### config.mk
export PLATFORM = ihp-sg13g2
export DESIGN_NAME = alu_exec_unit_flat
export DESIGN_NICKNAME = d
export VERILOG_FILES = /design/src/rtl/alu_pkg.sv /design/src/rtl/alu_exec_unit_if.sv /design/src/rtl/seq_multiplier.sv /design/src/rtl/alu_exec_unit.sv /design/src/flat_wrapper.sv
export SDC_FILE = /design/constraint.sdc
export NUM_CORES = 1
export LEC_CHECK = 0
export BUFFER_PORTS_ARGS = -buffer_cell sg13g2_buf_2
export CELL_PAD_IN_SITES_DETAIL_PLACEMENT = 1
export CELL_PAD_IN_SITES_GLOBAL_PLACEMENT = 1
export CORE_MARGIN = 18
export CORE_UTILIZATION = 43
export DETAILED_ROUTE_END_ITERATION = 12
export PLACE_DENSITY_LB_ADDON = 0.1
export REMOVE_ABC_BUFFERS = 1
export SETUP_SLACK_MARGIN = 0.3
export SLEW_MARGIN = 20
export SYNTH_ARGS = -nofsm -noshare
export SYNTH_HDL_FRONTEND = slang
export SYNTH_SLANG_ARGS = --single-unit
export TNS_END_PERCENT = 1
### constraint.sdc
create_clock -name clk -period 3.1 [get_ports clk]
set_input_delay 0.465 -clock clk [delete_from_list [all_inputs] [get_ports clk]]
set_output_delay 0.465 -clock clk [all_outputs]
set_load 0.02 [all_outputs]
### src/rtl/alu_pkg.sv
// Shared definitions for the execute-stage ALU: control codes and FSM states.
package alu_pkg;

    localparam logic [3:0] ALU_CTRL_ADD = 4'b0000;
    localparam logic [3:0] ALU_CTRL_SUB = 4'b0001;
    localparam logic [3:0] ALU_CTRL_MUL = 4'b0010;

    typedef enum logic [0:0] {
        IDLE     = 1'b0,
        MUL_BUSY = 1'b1
    } alu_state_e;

endpackage

### src/rtl/alu_exec_unit_if.sv
// Request/response handshake bundle between the EX stage and the ALU.
// The overflow signal exists only when ALU_OVERFLOW_EN is defined.
interface alu_exec_unit_if #(
    parameter int WIDTH = 32
);
    logic             in_valid;
    logic             in_ready;
    logic [3:0]       alu_ctrl;
    logic [WIDTH-1:0] op_a;
    logic [WIDTH-1:0] op_b;
    logic             out_valid;
    logic             out_ready;
    logic [WIDTH-1:0] result;
    logic             zero;
`ifdef ALU_OVERFLOW_EN
    logic             overflow;

    modport master (
        output in_valid, alu_ctrl, op_a, op_b, out_ready,
        input  in_ready, out_valid, result, zero, overflow
    );

    modport slave (
        input  in_valid, alu_ctrl, op_a, op_b, out_ready,
        output in_ready, out_valid, result, zero, overflow
    );
`else
    modport master (
        output in_valid, alu_ctrl, op_a, op_b, out_ready,
        input  in_ready, out_valid, result, zero
    );

    modport slave (
        input  in_valid, alu_ctrl, op_a, op_b, out_ready,
        output in_ready, out_valid, result, zero
    );
`endif
endinterface

### src/rtl/seq_multiplier.sv
// Iterative shift-add multiplier: one partial product per cycle, WIDTH cycles.
// done pulses in the last busy cycle with product already showing the final sum.
module seq_multiplier #(
    parameter int WIDTH = 32
) (
    input  logic             clk,
    input  logic             reset,
    input  logic             start,
    input  logic [WIDTH-1:0] a,
    input  logic [WIDTH-1:0] b,
    output logic             done,
    output logic [WIDTH-1:0] product
);
    localparam int CW = $clog2(WIDTH + 1);

    logic [CW-1:0]    count_q;
    logic [WIDTH-1:0] mcand_q;
    logic [WIDTH-1:0] mplier_q;
    logic [WIDTH-1:0] acc_q;
    logic [WIDTH-1:0] acc_step;
    logic             busy;

    assign busy     = (count_q != '0);
    assign acc_step = mplier_q[0] ? (acc_q + mcand_q) : acc_q;
    assign done     = busy && (count_q == CW'(1));
    assign product  = acc_step;

    // NOTE: sequential state uses non-blocking assignments so every register
    // samples pre-edge values, independent of statement order.
    always_ff @(posedge clk) begin
        if (reset) begin
            count_q <= '0;
        end else if (start) begin
            count_q <= CW'(WIDTH);
        end else if (busy) begin
            count_q <= count_q - CW'(1);
        end
    end

    // NOTE: datapath registers are not reset; they are always loaded on start
    // before being read, and the counter alone gates their use.
    always_ff @(posedge clk) begin
        if (start) begin
            mcand_q  <= a;
            mplier_q <= b;
            acc_q    <= '0;
        end else if (busy) begin
            acc_q    <= acc_step;
            mcand_q  <= mcand_q << 1;
            mplier_q <= mplier_q >> 1;
        end
    end

endmodule

### src/rtl/alu_exec_unit.sv
// Execute-stage ALU: single-cycle ADD/SUB, iterative MUL, registered result.
// Define ALU_OVERFLOW_EN to add the signed overflow flag.
module alu_exec_unit
    import alu_pkg::*;
#(
    parameter int WIDTH = 32
) (
    input  logic            clk,
    input  logic            reset,
    alu_exec_unit_if.slave  bus
);
    alu_state_e       state_q, state_d;
    logic             accept;
    logic             mul_start;
    logic             mul_done;
    logic             load;
    logic [WIDTH-1:0] mul_product;
    logic [WIDTH-1:0] alu_res;
    logic [WIDTH-1:0] result_d;
    logic [WIDTH-1:0] result_q;
    logic             zero_q;
    logic             out_valid_q;

    assign bus.in_ready  = (state_q == IDLE) && (!out_valid_q || bus.out_ready);
    assign accept        = bus.in_valid && bus.in_ready;
    assign bus.out_valid = out_valid_q;
    assign bus.result    = result_q;
    assign bus.zero      = zero_q;

    seq_multiplier #(.WIDTH(WIDTH)) u_mul (
        .clk     (clk),
        .reset   (reset),
        .start   (mul_start),
        .a       (bus.op_a),
        .b       (bus.op_b),
        .done    (mul_done),
        .product (mul_product)
    );

    // NOTE: every combinational output gets a default first so no path
    // through the case leaves it unassigned and infers a latch.
    always_comb begin
        alu_res = '0;
        case (bus.alu_ctrl)
            ALU_CTRL_ADD: alu_res = bus.op_a + bus.op_b;
            ALU_CTRL_SUB: alu_res = bus.op_a - bus.op_b;
            default:      alu_res = '0;
        endcase
    end

    always_comb begin
        state_d   = state_q;
        mul_start = 1'b0;
        load      = 1'b0;
        result_d  = alu_res;
        case (state_q)
            IDLE: begin
                if (accept) begin
                    if (bus.alu_ctrl == ALU_CTRL_MUL) begin
                        mul_start = 1'b1;
                        state_d   = MUL_BUSY;
                    end else begin
                        load = 1'b1;
                    end
                end
            end
            MUL_BUSY: begin
                if (mul_done) begin
                    load     = 1'b1;
                    result_d = mul_product;
                    state_d  = IDLE;
                end
            end
            default: state_d = IDLE;
        endcase
    end

    always_ff @(posedge clk) begin
        if (reset) begin
            state_q <= IDLE;
        end else begin
            state_q <= state_d;
        end
    end

    // A pending result is only overwritten by a load, which the in_ready
    // gating allows solely in the cycle the consumer takes the old one.
    always_ff @(posedge clk) begin
        if (reset) begin
            out_valid_q <= 1'b0;
            result_q    <= '0;
            zero_q      <= 1'b0;
        end else if (load) begin
            out_valid_q <= 1'b1;
            result_q    <= result_d;
            zero_q      <= (result_d == '0);
        end else if (bus.out_ready) begin
            out_valid_q <= 1'b0;
        end
    end

`ifdef ALU_OVERFLOW_EN
    logic ovf_d;
    logic ovf_q;

    // Signed overflow only for ADD/SUB accepted in IDLE; MUL completions load 0.
    always_comb begin
        ovf_d = 1'b0;
        if (state_q == IDLE) begin
            case (bus.alu_ctrl)
                ALU_CTRL_ADD: ovf_d = (bus.op_a[WIDTH-1] == bus.op_b[WIDTH-1]) &&
                                      (alu_res[WIDTH-1]  != bus.op_a[WIDTH-1]);
                ALU_CTRL_SUB: ovf_d = (bus.op_a[WIDTH-1] != bus.op_b[WIDTH-1]) &&
                                      (alu_res[WIDTH-1]  != bus.op_a[WIDTH-1]);
                default:      ovf_d = 1'b0;
            endcase
        end
    end

    always_ff @(posedge clk) begin
        if (reset) begin
            ovf_q <= 1'b0;
        end else if (load) begin
            ovf_q <= ovf_d;
        end
    end

    assign bus.overflow = ovf_q;
`endif

endmodule

### src/flat_wrapper.sv
// flat-port wrapper written by rule: the top's interface ports become plain ports
module alu_exec_unit_flat import alu_pkg::*;
#(
    parameter int WIDTH = 32
)
  (clk, reset, bus_in_valid, bus_alu_ctrl, bus_op_a, bus_op_b, bus_out_ready, bus_in_ready, bus_out_valid, bus_result, bus_zero);
  alu_exec_unit_if #(.WIDTH(WIDTH)) bus_i ();
  input  logic clk;
  input  logic reset;
  input wire logic [$bits(bus_i.in_valid)-1:0] bus_in_valid;
  input wire logic [$bits(bus_i.alu_ctrl)-1:0] bus_alu_ctrl;
  input wire logic [$bits(bus_i.op_a)-1:0] bus_op_a;
  input wire logic [$bits(bus_i.op_b)-1:0] bus_op_b;
  input wire logic [$bits(bus_i.out_ready)-1:0] bus_out_ready;
  output wire logic [$bits(bus_i.in_ready)-1:0] bus_in_ready;
  output wire logic [$bits(bus_i.out_valid)-1:0] bus_out_valid;
  output wire logic [$bits(bus_i.result)-1:0] bus_result;
  output wire logic [$bits(bus_i.zero)-1:0] bus_zero;
  assign bus_i.in_valid = bus_in_valid;
  assign bus_i.alu_ctrl = bus_alu_ctrl;
  assign bus_i.op_a = bus_op_a;
  assign bus_i.op_b = bus_op_b;
  assign bus_i.out_ready = bus_out_ready;
  assign bus_in_ready = bus_i.in_ready;
  assign bus_out_valid = bus_i.out_valid;
  assign bus_result = bus_i.result;
  assign bus_zero = bus_i.zero;
  alu_exec_unit #(.WIDTH(WIDTH)) u_core (.clk(clk), .reset(reset), .bus(bus_i));
endmodule
## Word-level counts from Yosys, hierarchy flattened

Cells that the tools add are included.

| word-level totals | value |
|---|---|
| input port bits | 72 |
| bits in writable memories | 0 |
| memories kept | 0 |
| latch bits | 0 |
| register bits | 137 |
| output and inout bits | 35 |
| ROM bits | 0 |

| operators by class | value |
|---|---|
| shift-type cells | 0 |
| magnitude comparators | 0 |
| div/mod/pow operators | 0 |
| $add $sub $neg | 4 |
| mux-type cells | 21 |
| reduce and logical (&&, ||, !) cells | 11 |
| multipliers | 0 |
| bitwise gates (word level) | 1 |
| eq/ne operators | 3 |

Operators with widths:

| operator | number |
|---|---|
| two-way mux 32 bit | 7 |
| adder 32 bit | 2 |
| case mux 32 bit (2 select lines) | 1 |
| zero test 32 bit | 1 |
| subtractor 32 bit | 1 |
| two-way mux 6 bit | 2 |
| two-way mux 1 bit | 9 |
| == test 6 x 1 -> 1 bit, second input constant | 1 |
| nonzero test 6 bit | 1 |
| subtractor 6 x 1 -> 6 bit, second input constant | 1 |
| == test 4 x 1 -> 1 bit, second input constant | 1 |
| == test 4 x 2 -> 1 bit, second input constant | 1 |
| zero test 4 bit | 1 |
| case mux 1 bit (2 select lines) | 2 |
| nonzero test 2 bit | 2 |
| logical AND 1 bit | 3 |
| OR reduction 2 bit | 1 |
| zero test 1 bit | 1 |
| logical OR 1 bit | 1 |
| NOT 1 bit | 1 |

## Depth between registers and ports, before layout

Gate-level depths: netlist of run 1.

| depth | value |
|---|---|
| depth after elaboration | 7 |
| depth in mapped cells | 25 |

## By module

From an unflattened synthesis of run 1, not the netlist that was laid out.

| second synthesis, totals | value |
|---|---|
| cells, all modules | 1,876 |
| area total of the unflattened synthesis | 23,353.1 sq um |

Modules (own cells, without submodules):

| module | area each (sq um) | cells each | instances |
|---|---|---|---|
| seq_multiplier | 12,388.4 | 884 | 1 |
| alu_exec_unit | 10,964.8 | 992 | 1 |

## Worst setup path before layout of run 1

Ideal clock, no wire load.

| path | value |
|---|---|
| path kind | input to register |
| from | in bus_op_b[3] |
| to | reg u_core.result_q[31] (netlist: u_core.bus.result[31]) |
| stages on the path | 25 |
| data arrival time | 2.964 ns |
| slack | 0.010 ns |
| cells stage by stage | buf_4 -> nor4_2 -> buf_8 -> nand4_1 -> buf_4 -> nand3b_1 -> buf_4 -> nand2b_1 -> buf_4 -> nand2b_1 -> and2_1 -> xnor2_1 -> and2_1 -> nor2_1 -> o21ai_1 -> nand3_1 -> buf_4 -> a22oi_1 -> a21oi_2 -> nor2_2 -> o21ai_1 -> a22oi_1 -> mux2_1 -> and4_1 -> nor3_2 |

| on the way | value |
|---|---|
| word-level cells in the longest chain between the ends | 4 |

RTL lines:

| item | RTL line | text |
|---|---|---|
| start: declaration | flat_wrapper.sv:13 | `input wire logic [$bits(bus_i.op_b)-1:0] bus_op_b;` |
| subtractor 32 bit or adder 32 bit (tied branches) | alu_exec_unit.sv:46, alu_exec_unit.sv:45 |  |
| case mux 32 bit (2 select lines) (*) | alu_exec_unit.sv:44 | `case (bus.alu_ctrl)` |
| two-way mux 32 bit | alu_exec_unit.sv:68 | `if (mul_done) begin` |
| two-way mux 32 bit (*) | alu_exec_unit.sv:56 | `case (state_q)` |
| end signal: assignment | alu_exec_unit.sv:95 | `result_q <= result_d;` |
| end: declaration | alu_exec_unit.sv:20 | `logic [WIDTH-1:0] result_q;` |

Mark *: on every way between the ends. The rest lies on a longest branch, timed or not.
A chain may end at the register's enable or synchronous reset.

## Final worst setup path of run 1

| path | value |
|---|---|
| from | in bus_alu_ctrl[1] |
| to | reg u_core.zero_q (netlist: u_core.bus.zero) |

| on the way | value |
|---|---|
| word-level cells in the longest chain between the ends | 5 |

RTL lines:

| item | RTL line | text |
|---|---|---|
| start: declaration | flat_wrapper.sv:11 | `input wire logic [$bits(bus_i.alu_ctrl)-1:0] bus_alu_ctrl;` |
| == test 4 x 1 -> 1 bit or zero test 4 bit (tied branches) | alu_exec_unit.sv:44 |  |
| case mux 32 bit (2 select lines) | alu_exec_unit.sv:44 |  |
| two-way mux 32 bit | alu_exec_unit.sv:68 |  |
| two-way mux 32 bit | alu_exec_unit.sv:56 |  |
| zero test 32 bit | alu_exec_unit.sv:96 | `zero_q <= (result_d == '0);` |
| end signal: assignment | alu_exec_unit.sv:96 |  |
| end: declaration | alu_exec_unit.sv:21 | `logic zero_q;` |

Parallel ways exist; a longest one is shown, timed or not.

==> results of run 1 <==
-- synthesized netlist by cell type --
library cell  instances  area share [%]
a21o_1               27             1.6
a21oi_1             160             6.7
a21oi_2               3            0.20
a221oi_1             53             3.6
a22oi_1              45             2.3
and2_1               79             3.3
and3_1                5            0.29
and4_1                6            0.40
buf_1               175             5.9
buf_16                1            0.21
buf_2                21            0.88
buf_4                15             1.0
buf_8                 4            0.44
dfrbpq_1            137              31
inv_1                49             1.2
mux2_1                7            0.59
nand2_1             172             5.8
nand2_2               2            0.10
nand2b_1             25             1.0
nand3_1              38             1.6
nand3b_1              7            0.41
nand4_1              18            0.90
nor2_1              220             7.4
nor2_2                1           0.050
nor2b_1              29             1.2
nor3_1               25             1.0
nor3_2                4            0.30
nor4_1               16            0.80
nor4_2                7            0.70
o21ai_1             138             5.8
or2_1                17            0.71
or3_1                 9            0.53
or4_1                 5            0.34
tiehi                 1           0.034
xnor2_1             110             7.4
xor2_1               66             4.4
-- power groups by stage --
stage	Clock, mW	Combinational [mW]	Sequential, mW
2_1_floorplan	0	1.82	3.50
3_3_place_gp	0	2.71	3.58
3_5_place_dp	0	2.79	3.60
4_1_cts	2.26	2.86	3.58
5_1_grt	2.36	3.23	3.64
6_report	2.25	2.90	3.58
-- final cells by class --
| type | count | area, um^2 |
|---|---|---|
| clock inverters | 9 | 49.0 |
| flip-flops and latches | 137 | 6720 |
| inverters | 49 | 269 |
| tie cells | 137 | 994 |
| multi-input cells | 1294 | 13000 |
| repair buffers | 510 | 4390 |
| clock buffers | 49 | 1500 |
| fillers | 3697 | 23100 |
-- through the flow --
step                      std cells  hold WS (ns)  setup TNS, ns
final                          2185         0.278         -0.488
after global routing           2185         0.235          -1.37
after CTS                      2166         0.237        -0.0680
after detailed placement       2088         0.290          -4.26
after global placement         2088         0.287          -2.74
after floorplan                1617         0.278         -96.03
-- registers in the layout (all words and copies together), names as in the netlist --
register,cells
u_core.u_mul.acc_q,32
u_core.bus.out_valid,1
u_core.u_mul.mcand_q,32
u_core.state_q,1
u_core.bus.zero,1
u_core.u_mul.count_q,6
u_core.u_mul.mplier_q,32
u_core.bus.result,32
-- logic make-up (layout without fill, tap and decap cells) --
kind of cell | Yosys count | after routing | share of synthesized area, %
muxes | 7 | 7 | 0.586
DFF | 137 | 137 | 31.0
other | 1 | 137 | 0.0335
AOI/OAI and AO/OA | 426 | 426 | 20.1
and+or+nand+nor | 685 | 685 | 26.9
xor gates and xnor gates | 176 | 176 | 11.8
buffers and inverters | 265 | 617 | 9.63
-- critical path, stage by stage --
cell      delay (ns)
buf_16          0.06
or3_1           0.22
nor2_2          0.09
buf_8           0.09
a221oi_1        0.06
a221oi_1        0.17
buf_2           0.13
buf_8           0.08
a21oi_2         0.05
a21o_2          0.18
buf_2           0.10
a21o_1          0.12
o21ai_1         0.06
o21ai_1         0.10
xnor2_1         0.10
a22oi_1         0.10
nand4_1         0.19
nor4_2          0.18
and4_1          0.16
nand3_1         0.17
or4_1           0.25
nor4_2          0.21
nand3b_1        0.13
o21ai_1         0.09
-- routing by layer --
metal / share of wire [%] / vias up
Metal5: 0.058 / -
Metal4: 3.4 / 4
Metal3: 42 / 251
Metal2: 54 / 5834
Metal1: - / 6632
-- worst min path at each step --
stage	to	start	cells past startpoint	slack (ns)
detailed placement	u_core.bus.result[23]	u_core.bus.result[23]	2	0.29
CTS	u_core.u_mul.mplier_q[29]	bus_op_b[29]	3	0.24
floorplan	u_core.u_mul.mplier_q[31]	u_core.u_mul.mplier_q[31]	2	0.28
finish	u_core.u_mul.mplier_q[25]	bus_op_b[25]	3	0.28
global placement	u_core.bus.result[14]	u_core.bus.result[14]	2	0.29
global route	u_core.u_mul.mplier_q[25]	bus_op_b[25]	3	0.24
-- what timing repair did --
| action | CTS | global route |
|---|---|---|
| gates resized for setup | 27 | 41 |
| pin swaps | 34 | 69 |
| setup endpoints to repair | 12 | 19 |
| setup buffers | 20 | 19 |
==> reports/results.txt, run 1 <==
Slew Limit Fails - 0
Routability congestion estimate - 0.494
CTS clk-pin slew, worst paths - 0.03 ns
Power, Total - 8.73 mW
Sequential share of the synthesized area - 31.0%
Startpoint types - input pin
DRC Markers - 0
Area Overhead vs Synth - 24.3%
Metal4 Wirelength - 2.01 mm
Synth Register Bits - 137
Clock power share - 25.8%
Metal2 usage - 29.0%
Gr usage total - 11.3%
Max-fanout violation count - 1
Routed Antenna Nets - 0
Fin. Hold Viols - 0
YS warnings - 1
Internal reg-to-reg setup slack - -0.04 ns
I/O Buffers - 106
CTS tree - done
Most common cell after layout, fill and taps aside - buf_1
Syn_area_per_cell - 12.8 um^2
Metal3 GRT Util - 17.3%
GRT busiest layer - Metal2
R2R Path Start - u_core.u_mul.mcand_q[3]
CP endpoint - u_core.bus.zero
Tcrit/Tclk final - 107%
Layout Nets - 2250
Drt via density - 5.82
Length of routed wiring on Metal2 - 32.0 mm
Setup WS pre-CTS - -0.635 ns
RSZ-0062 raised after global routing - true
Commonest non-fill, non-tap cells in the layout - buf_1 (351), nor2_1 (211), nand2_1 (169)
CTS root buf - buf_8
Routed length per placed instance - 26.9 um
Failing checks - max-fanout violations, negative setup slack
Outcome - complete, but fails checks
CP startpoint - bus_alu_ctrl[1]
Final Skew - 0.0233 ns
N_taps - 0
Via count - 12721
Syn Inst Count - 1697
H-tree levels - 5
Die width - 260 um
Largest net degree at the start of global routing - 17
Worst r2r path cells - 19
Post-synthesis cell type count - 36
Routed length on Metal3 - 24.7 mm
Critical path data required time - 3.35 ns
CP Max Fanout - 8
Sw Share - 32.3%
Initial antenna violation count - 0
Tightest Pin Transition - 0.531 ns
Pre-antenna DRT Iters - 5
First-pass GRT wire length - 91.2 mm
Die area - 67800 um^2
Total core area - 50000 um^2
Internal power - 5.91 mW
Routing usage on Metal4 - 0.209%
Clock tree buffer depth - 3
Rows - 59
Share of layout cells above drive strength 1 - 11.9%
Clk Latency, worst-skew pair - 0.38 ns
CTS buffer count - 49
Min Tclk post-route - 3.31 ns
Switch Pwr - 2.82 mW
Maximum clock frequency - 0.303 GHz
Syn Std Cell Area - 21700 um^2
Power share of the sequential group - 41.0%
Crit path DAT - 3.55 ns
Reg2reg end - u_core.bus.zero
Critical path class - input pin to flip-flop
LEAKAGE - 1360 nW
Post-DP Area - 24600 um^2
Post-route design area - 26900 um^2
Post-CTS Hold Buffers - 0
HPWL reported at the end of detailed placement - 46.7 mm
Iteration-0 DRC Markers - 689
# setup viols final - 4
CTS sink cnt - 137
Max_slew headroom - 78.8%
Comb power frac - 33.2%
Vias in the first global route - 13232
Num ports - 107
Min-Delay Path Class - input pin to flip-flop
Die H - 260 um
Total gr overflow - 0
Max VDD drop - 5.01 mV
Crit. End Element - flip-flop
Diode count - 0
DRT Wirelength - 58.7 mm
Initial core utilization - 43.3%
Final worst slack - -0.205 ns
Post-layout util - 53.9%
Pwr Density - 324 nW/um^2
Max-Cap Viols - 0
(Power assumes the default switching activity.)
==> run 2: changes to the inputs <==
Settings changed: REMOVE_ABC_BUFFERS 1 to not set.
==> run 2 against run 1 <==
The run still ends with max-fanout violations, negative setup slack unresolved; count of clock-buffer cells in the layout unchanged; hold slack improved by 0.011 ns; clock skew down 0.0041 ns; sequential share of layout area rose by 0.12 points; critical path type unchanged.
==> reports/results.txt, run 2 (synthesis results as in run 1) <==
Layout Nets - 2257
Cells after DPL - 2078
CP Max Fanout - 5
Total gr overflow - 0
Routability congestion estimate - 0.499
Routed length per placed instance - 27.2 um
Switch Pwr - 2.87 mW
Final Skew - 0.0192 ns
CTS buffer count - 49
Sw Share - 32.7%
CTS tree - done
Gr usage total - 11.4%
CTS root buf - buf_8
Clk Latency, worst-skew pair - 0.38 ns
DRT Wirelength - 59.6 mm
Largest net degree at the start of global routing - 17
Max_slew headroom - 74.2%
Power share of the sequential group - 41.1%
Share of layout cells above drive strength 1 - 11.1%
Post-CTS Hold Buffers - 0
Via count - 12765
Maximum clock frequency - 0.308 GHz
Pre-antenna DRT Iters - 5
Filler-free cell count of the finished design - 2192
Outcome - complete, but fails checks
Routed Antenna Nets - 0
Initial antenna violation count - 0
Total core area - 50000 um^2
Length of routed wiring on Metal2 - 31.3 mm
Hold Path Stages - 3
CTS clk-pin slew, worst paths - 0.03 ns
Crit. End Element - flip-flop
Tcrit/Tclk final - 105%
Crit path DAT - 3.50 ns
Post-layout util - 53.6%
DR top layer - Metal5
DRC Markers - 0
Fin. Hold Viols - 0
Fillers - 3743
Iteration-0 DRC Markers - 679
Die H - 260 um
Vias in the first global route - 13418
Rows - 59
Die width - 260 um
Critical path class - input pin to flip-flop
Worst r2r path cells - 20
First-pass GRT wire length - 92.2 mm
Max-Cap Viols - 0
Slew Limit Fails - 0
Most common cell after layout, fill and taps aside - buf_1
# setup viols final - 8
Drt via density - 5.82
Final worst slack - -0.150 ns
Clock tree buffer depth - 3
RSZ-0062 raised after global routing - true
Max-fanout violation count - 1
Diode count - 0
Power, Total - 8.76 mW
Initial core utilization - 43.3%
CTS sink cnt - 137
Area Overhead vs Synth - 23.6%
Metal4 Wirelength - 1.39 mm
Clock power share - 25.9%
Die area - 67800 um^2
Tightest Pin Transition - 0.646 ns
Pwr Density - 327 nW/um^2
Critical path data required time - 3.35 ns
Max VDD drop - 13.0 mV
Min Tclk post-route - 3.25 ns
Comb power frac - 33.0%
LEAKAGE - 1360 nW
N_taps - 0
Startpoint types - input pin
Routed length on Metal3 - 26.9 mm
Num ports - 107
Failing checks - max-fanout violations, negative setup slack
I/O Buffers - 106
H-tree levels - 5
Min-Delay Path Class - input pin to flip-flop
Commonest non-fill, non-tap cells in the layout - buf_1 (365), nor2_1 (210), nand2_1 (170)
Setup WS pre-CTS - -0.499 ns
Internal power - 5.89 mW
HPWL reported at the end of detailed placement - 47.2 mm
-- run 2: cell count changes in the layout (fill, tap and decap cells not counted), sizes merged --
cell  before  now
buf      559  566
-- run 2: critical path, cell delays in order --
cell and delay [ns]:
buf_16 0.06, nor4_2 0.21, buf_8 0.13, nand2_2 0.06, o21ai_1 0.16, xnor2_1 0.19, xor2_1 0.23, nand4_1 0.16
buf_4 0.11, o21ai_1 0.15, a221oi_1 0.16, buf_1 0.10, nor2_1 0.10, xnor2_1 0.17, a22oi_1 0.14, buf_1 0.10
buf_1 0.06, buf_1 0.06, buf_1 0.07, buf_1 0.07, buf_2 0.08, buf_1 0.08, buf_1 0.07, buf_1 0.06
buf_2 0.08, nor2_1 0.06, a21oi_1 0.04, nor2_1 0.05
-- run 2: final cells by class --
cell class              count  area [um^2]  area share, %
flip-flops and latches    137         6710           25.1
clock inverters             9         49.0          0.183
multi-input cells        1294        13000           48.4
repair buffers            517         4280           16.0
inverters                  49          267          0.996
clock buffers              49         1500           5.62
tie cells                 137          994           3.71
-- run 2: layer usage --
metal   track usage, %  vias to the layer above
Metal2            28.0                     5912
Metal4           0.140                        2
Metal3            18.5                      224
Metal5               0                        -
Metal1               -                     6627
-- run 2: path summary, 6_finish.rpt --
path | startpoint | endpoint | slack, ns
worst min register to register | u_core.bus.result[27] | u_core.bus.result[27] | 0.30
worst max-delay path | bus_op_b[1] | u_core.bus.result[22] | -0.15
worst max register to register | u_core.u_mul.mcand_q[12] | u_core.bus.zero | 0.14
worst min-delay path | bus_op_a[27] | u_core.u_mul.mcand_q[27] | 0.29
-- run 2: power by group through the flow --
| stage | clock network (mW) | logic [mW] | registers (mW) |
|---|---|---|---|
| after floorplan | 0 | 2.29 | 3.30 |
| after global placement | 0 | 2.68 | 3.58 |
| after detailed placement | 0 | 2.77 | 3.61 |
| after CTS | 2.29 | 2.83 | 3.59 |
| after global routing | 2.38 | 3.22 | 3.66 |
| final | 2.27 | 2.89 | 3.60 |
-- run 2: metrics by stage --
stage,TNS (ns),hold slack (ns),area [um^2]
5_1_grt,-2.00,0.268,26800
3_5_place_dp,-2.84,0.292,24500
6_report,-0.589,0.290,26800
3_3_place_gp,-1.87,0.287,24500
4_1_cts,0,0.249,26600
2_1_floorplan,0,0.278,22700
-- run 2: what timing repair did --
| action | CTS | global route |
|---|---|---|
| gates resized for setup | 16 | 33 |
| cloned | 0 | 0 |
| pin swaps | 41 | 47 |
| endpoints found under the setup margin | 7 | 20 |
| setup buffers | 43 | 13 |
==> run 3: changes to the inputs <==
Settings changed: SYNTH_HIERARCHICAL set to 1.
==> run 3 against run 2 <==
The run still ends with max-fanout violations, negative setup slack unresolved; clock power is essentially flat; die area rose by 6.7%; flip-flop and latch count is the same; critical endpoint is now u_core/bus.zero; fmax fell by 20%; hold slack worse by 0.014 ns; core utilization is 1.5 points higher; critical path depth is the same; sequential share of layout area decreased by 2.3 points; register-to-register slack worse by 1.1 ns; via count rose by 18%; final area increased by 10%; synthesized area grew 7.8%.
==> reports/results.txt, run 3 <==
Outcome - complete, but fails checks
Failing checks - max-fanout violations, negative setup slack
Tcrit/Tclk final - 132%
Share of the synthesized area in the top cell type - 28.7%
Post-route design area - 29600 um^2
Final worst slack - -0.977 ns
Critical path class - flip-flop to flip-flop
Sequential standard cell area - 6720 um^2
Syn_area_per_cell - 12.4 um^2
Total core area - 53700 um^2
Startpoint types - flip-flop
Via count - 15015
Share of layout cells above drive strength 1 - 9.87%
Filler-free cell count of the finished design - 2532
YS warnings - 5
Layout Nets - 2596
Sum of negative setup slack - -0.977 ns
Internal reg-to-reg setup slack - -0.98 ns
Hold_ws - 0.275 ns
RSZ-0062 raised after global routing - true
Slowest CP cell - mux2_1
Critical path data required time - 3.34 ns
CTS clk-pin slew, worst paths - 0.03 ns
CTS tree - done
Footprint of the multi-input gates - 14700 um^2
Fin. Hold Viols - 0
Clock tree buffer depth - 3
Num ports - 107
Most instantiated cells after synthesis - nand2_1 (198), o21ai_1 (198), nor2_1 (186), a21oi_1 (177), buf_1 (158)
Syn Inst Count - 1876
Post-synthesis cell type count - 38
Worst r2r path cells - 28
Final Skew - 0.0151 ns
Most common cell after layout, fill and taps aside - buf_1
LEAKAGE - 1370 nW
Maximum clock frequency - 0.245 GHz
Initial antenna violation count - 0
Drt via density - 5.93
Min-Delay Path Class - input pin to flip-flop
Min Tclk post-route - 4.08 ns
Setup WS pre-CTS - -0.987 ns
Crit path DAT - 4.32 ns
Max-Cap Viols - 0
Diode count - 0
CTS buffer count - 49
Post-DP Area - 27800 um^2
Area Overhead vs Synth - 26.5%
First-pass GRT wire length - 106 mm
Post-layout util - 55.1%
CTS root buf - buf_8
Commonest non-fill, non-tap cells in the layout - buf_1 (501), nand2_1 (198), o21ai_1 (198)
DRT Wirelength - 68.6 mm
Max_slew headroom - 80.6%
Synth top area cells - dfrbpq_1 (29%), o21ai_1 (7.7%), xnor2_1 (7.1%)
Pwr Density - 294 nW/um^2
Routed Antenna Nets - 0
Die H - 269 um
Syn Std Cell Area - 23400 um^2
Slew Limit Fails - 0
Cell taking the most area after synthesis - dfrbpq_1
Tightest Pin Transition - 0.487 ns
Hold Path Stages - 3
CP Max Fanout - 4
Crit-path max cell delay - 0.22 ns
# setup viols final - 1
Routed length per placed instance - 27.1 um
CTS sink cnt - 137
Max-fanout violation count - 1
I/O Buffers - 106
DRC Markers - 0
Synth Register Bits - 137
H-tree levels - 5
Power, Total - 8.70 mW
Vias in the first global route - 15353
Die width - 269 um
Cells after DPL - 2468
Max VDD drop - 5.89 mV
Pre-antenna DRT Iters - 4
Crit. End Element - flip-flop
Iteration-0 DRC Markers - 952
Top_reg_cell synth - dfrbpq_1
Clk Latency, worst-skew pair - 0.38 ns
Rows - 61
N_taps - 0
Routability congestion estimate - 0.494
Gr usage total - 12.3%
Total gr overflow - 0
Initial core utilization - 43.5%
Fillers - 4109
HPWL reported at the end of detailed placement - 56.5 mm
Sequential share of the synthesized area - 28.7%
Largest net degree at the start of global routing - 17
Die area - 72400 um^2
[run 3: cell count changes in the layout (fill, tap and decap cells not counted), moves of 13 or more]
| cell | change |
|---|---|
| a221oi_1 | -21 |
| or2_1 | +22 |
| mux2_1 | +16 |
| nor3_1 | +52 |
| inv_1 | +14 |
| nor2_1 | -27 |
| nand3_1 | +13 |
| buf_1 | +136 |
| xor2_1 | -24 |
| a21oi_1 | +18 |
| nand2_1 | +28 |
| o21ai_1 | +60 |
[run 3: timing repair]
| action | in CTS | in global routing |
|---|---|---|
| setup endpoints to repair | 9 | 12 |
| pin swaps | 28 | 30 |
| setup buffers | 4 | 1 |
| hold buffers | 0 | 0 |
| gates resized for setup | 18 | 11 |
[run 3: power breakdown]
part | internal [mW] | switching [mW]
clock network | 1.54 | 0.712
logic | 1.27 | 1.88
registers | 3.07 | 0.230
total | 5.88 | 2.82
[run 3: critical path: cells and delay by family, from the launching register on]
family | cells | cell delay (ns)
AO/OA/AOI/OAI | 6 | 0.78
multiplexers | 1 | 0.22
AND/OR/NAND/NOR | 19 | 2.59
flip-flops | 1 | 0.18
buffers and inverters | 1 | 0.05
XOR/XNOR | 1 | 0.12
[run 3: kinds of logic after synthesis]
| logic type | share of synthesized area, % |
|---|---|
| xor gates and xnor gates | 9.76 |
| other | 0.0622 |
| DFF | 28.7 |
| buffers and inverters | 8.74 |
| and+or+nand+nor | 30.4 |
| muxes | 1.79 |
| AOI/OAI and AO/OA | 20.6 |
[run 3: layout make-up]
class                   count  share of cell area, %
flip-flops and latches    137                   22.7
multi-input cells        1480                   49.9
inverters                  63                   1.16
tie cells                 137                   3.36
clock buffers              50                   5.11
repair buffers            656                   17.6
clock inverters             9                  0.166
[run 3: worst paths after layout]
path,from,to
max,u_core/u_mul/mcand_q[15],u_core/bus.zero
min,bus_op_b[31],u_core/u_mul/mplier_q[31]
max reg2reg,u_core/u_mul/mcand_q[15],u_core/bus.zero
min reg2reg,u_core/bus.result[24],u_core/bus.result[24]
[run 3: metal layers]
layer	GRT usage, %	vias to the layer above	wire length, um
Metal1	-	7675	-
Metal2	31.0	6949	36200
Metal3	19.2	391	29800
Metal4	0.356	0	2620
Metal5	0	-	0
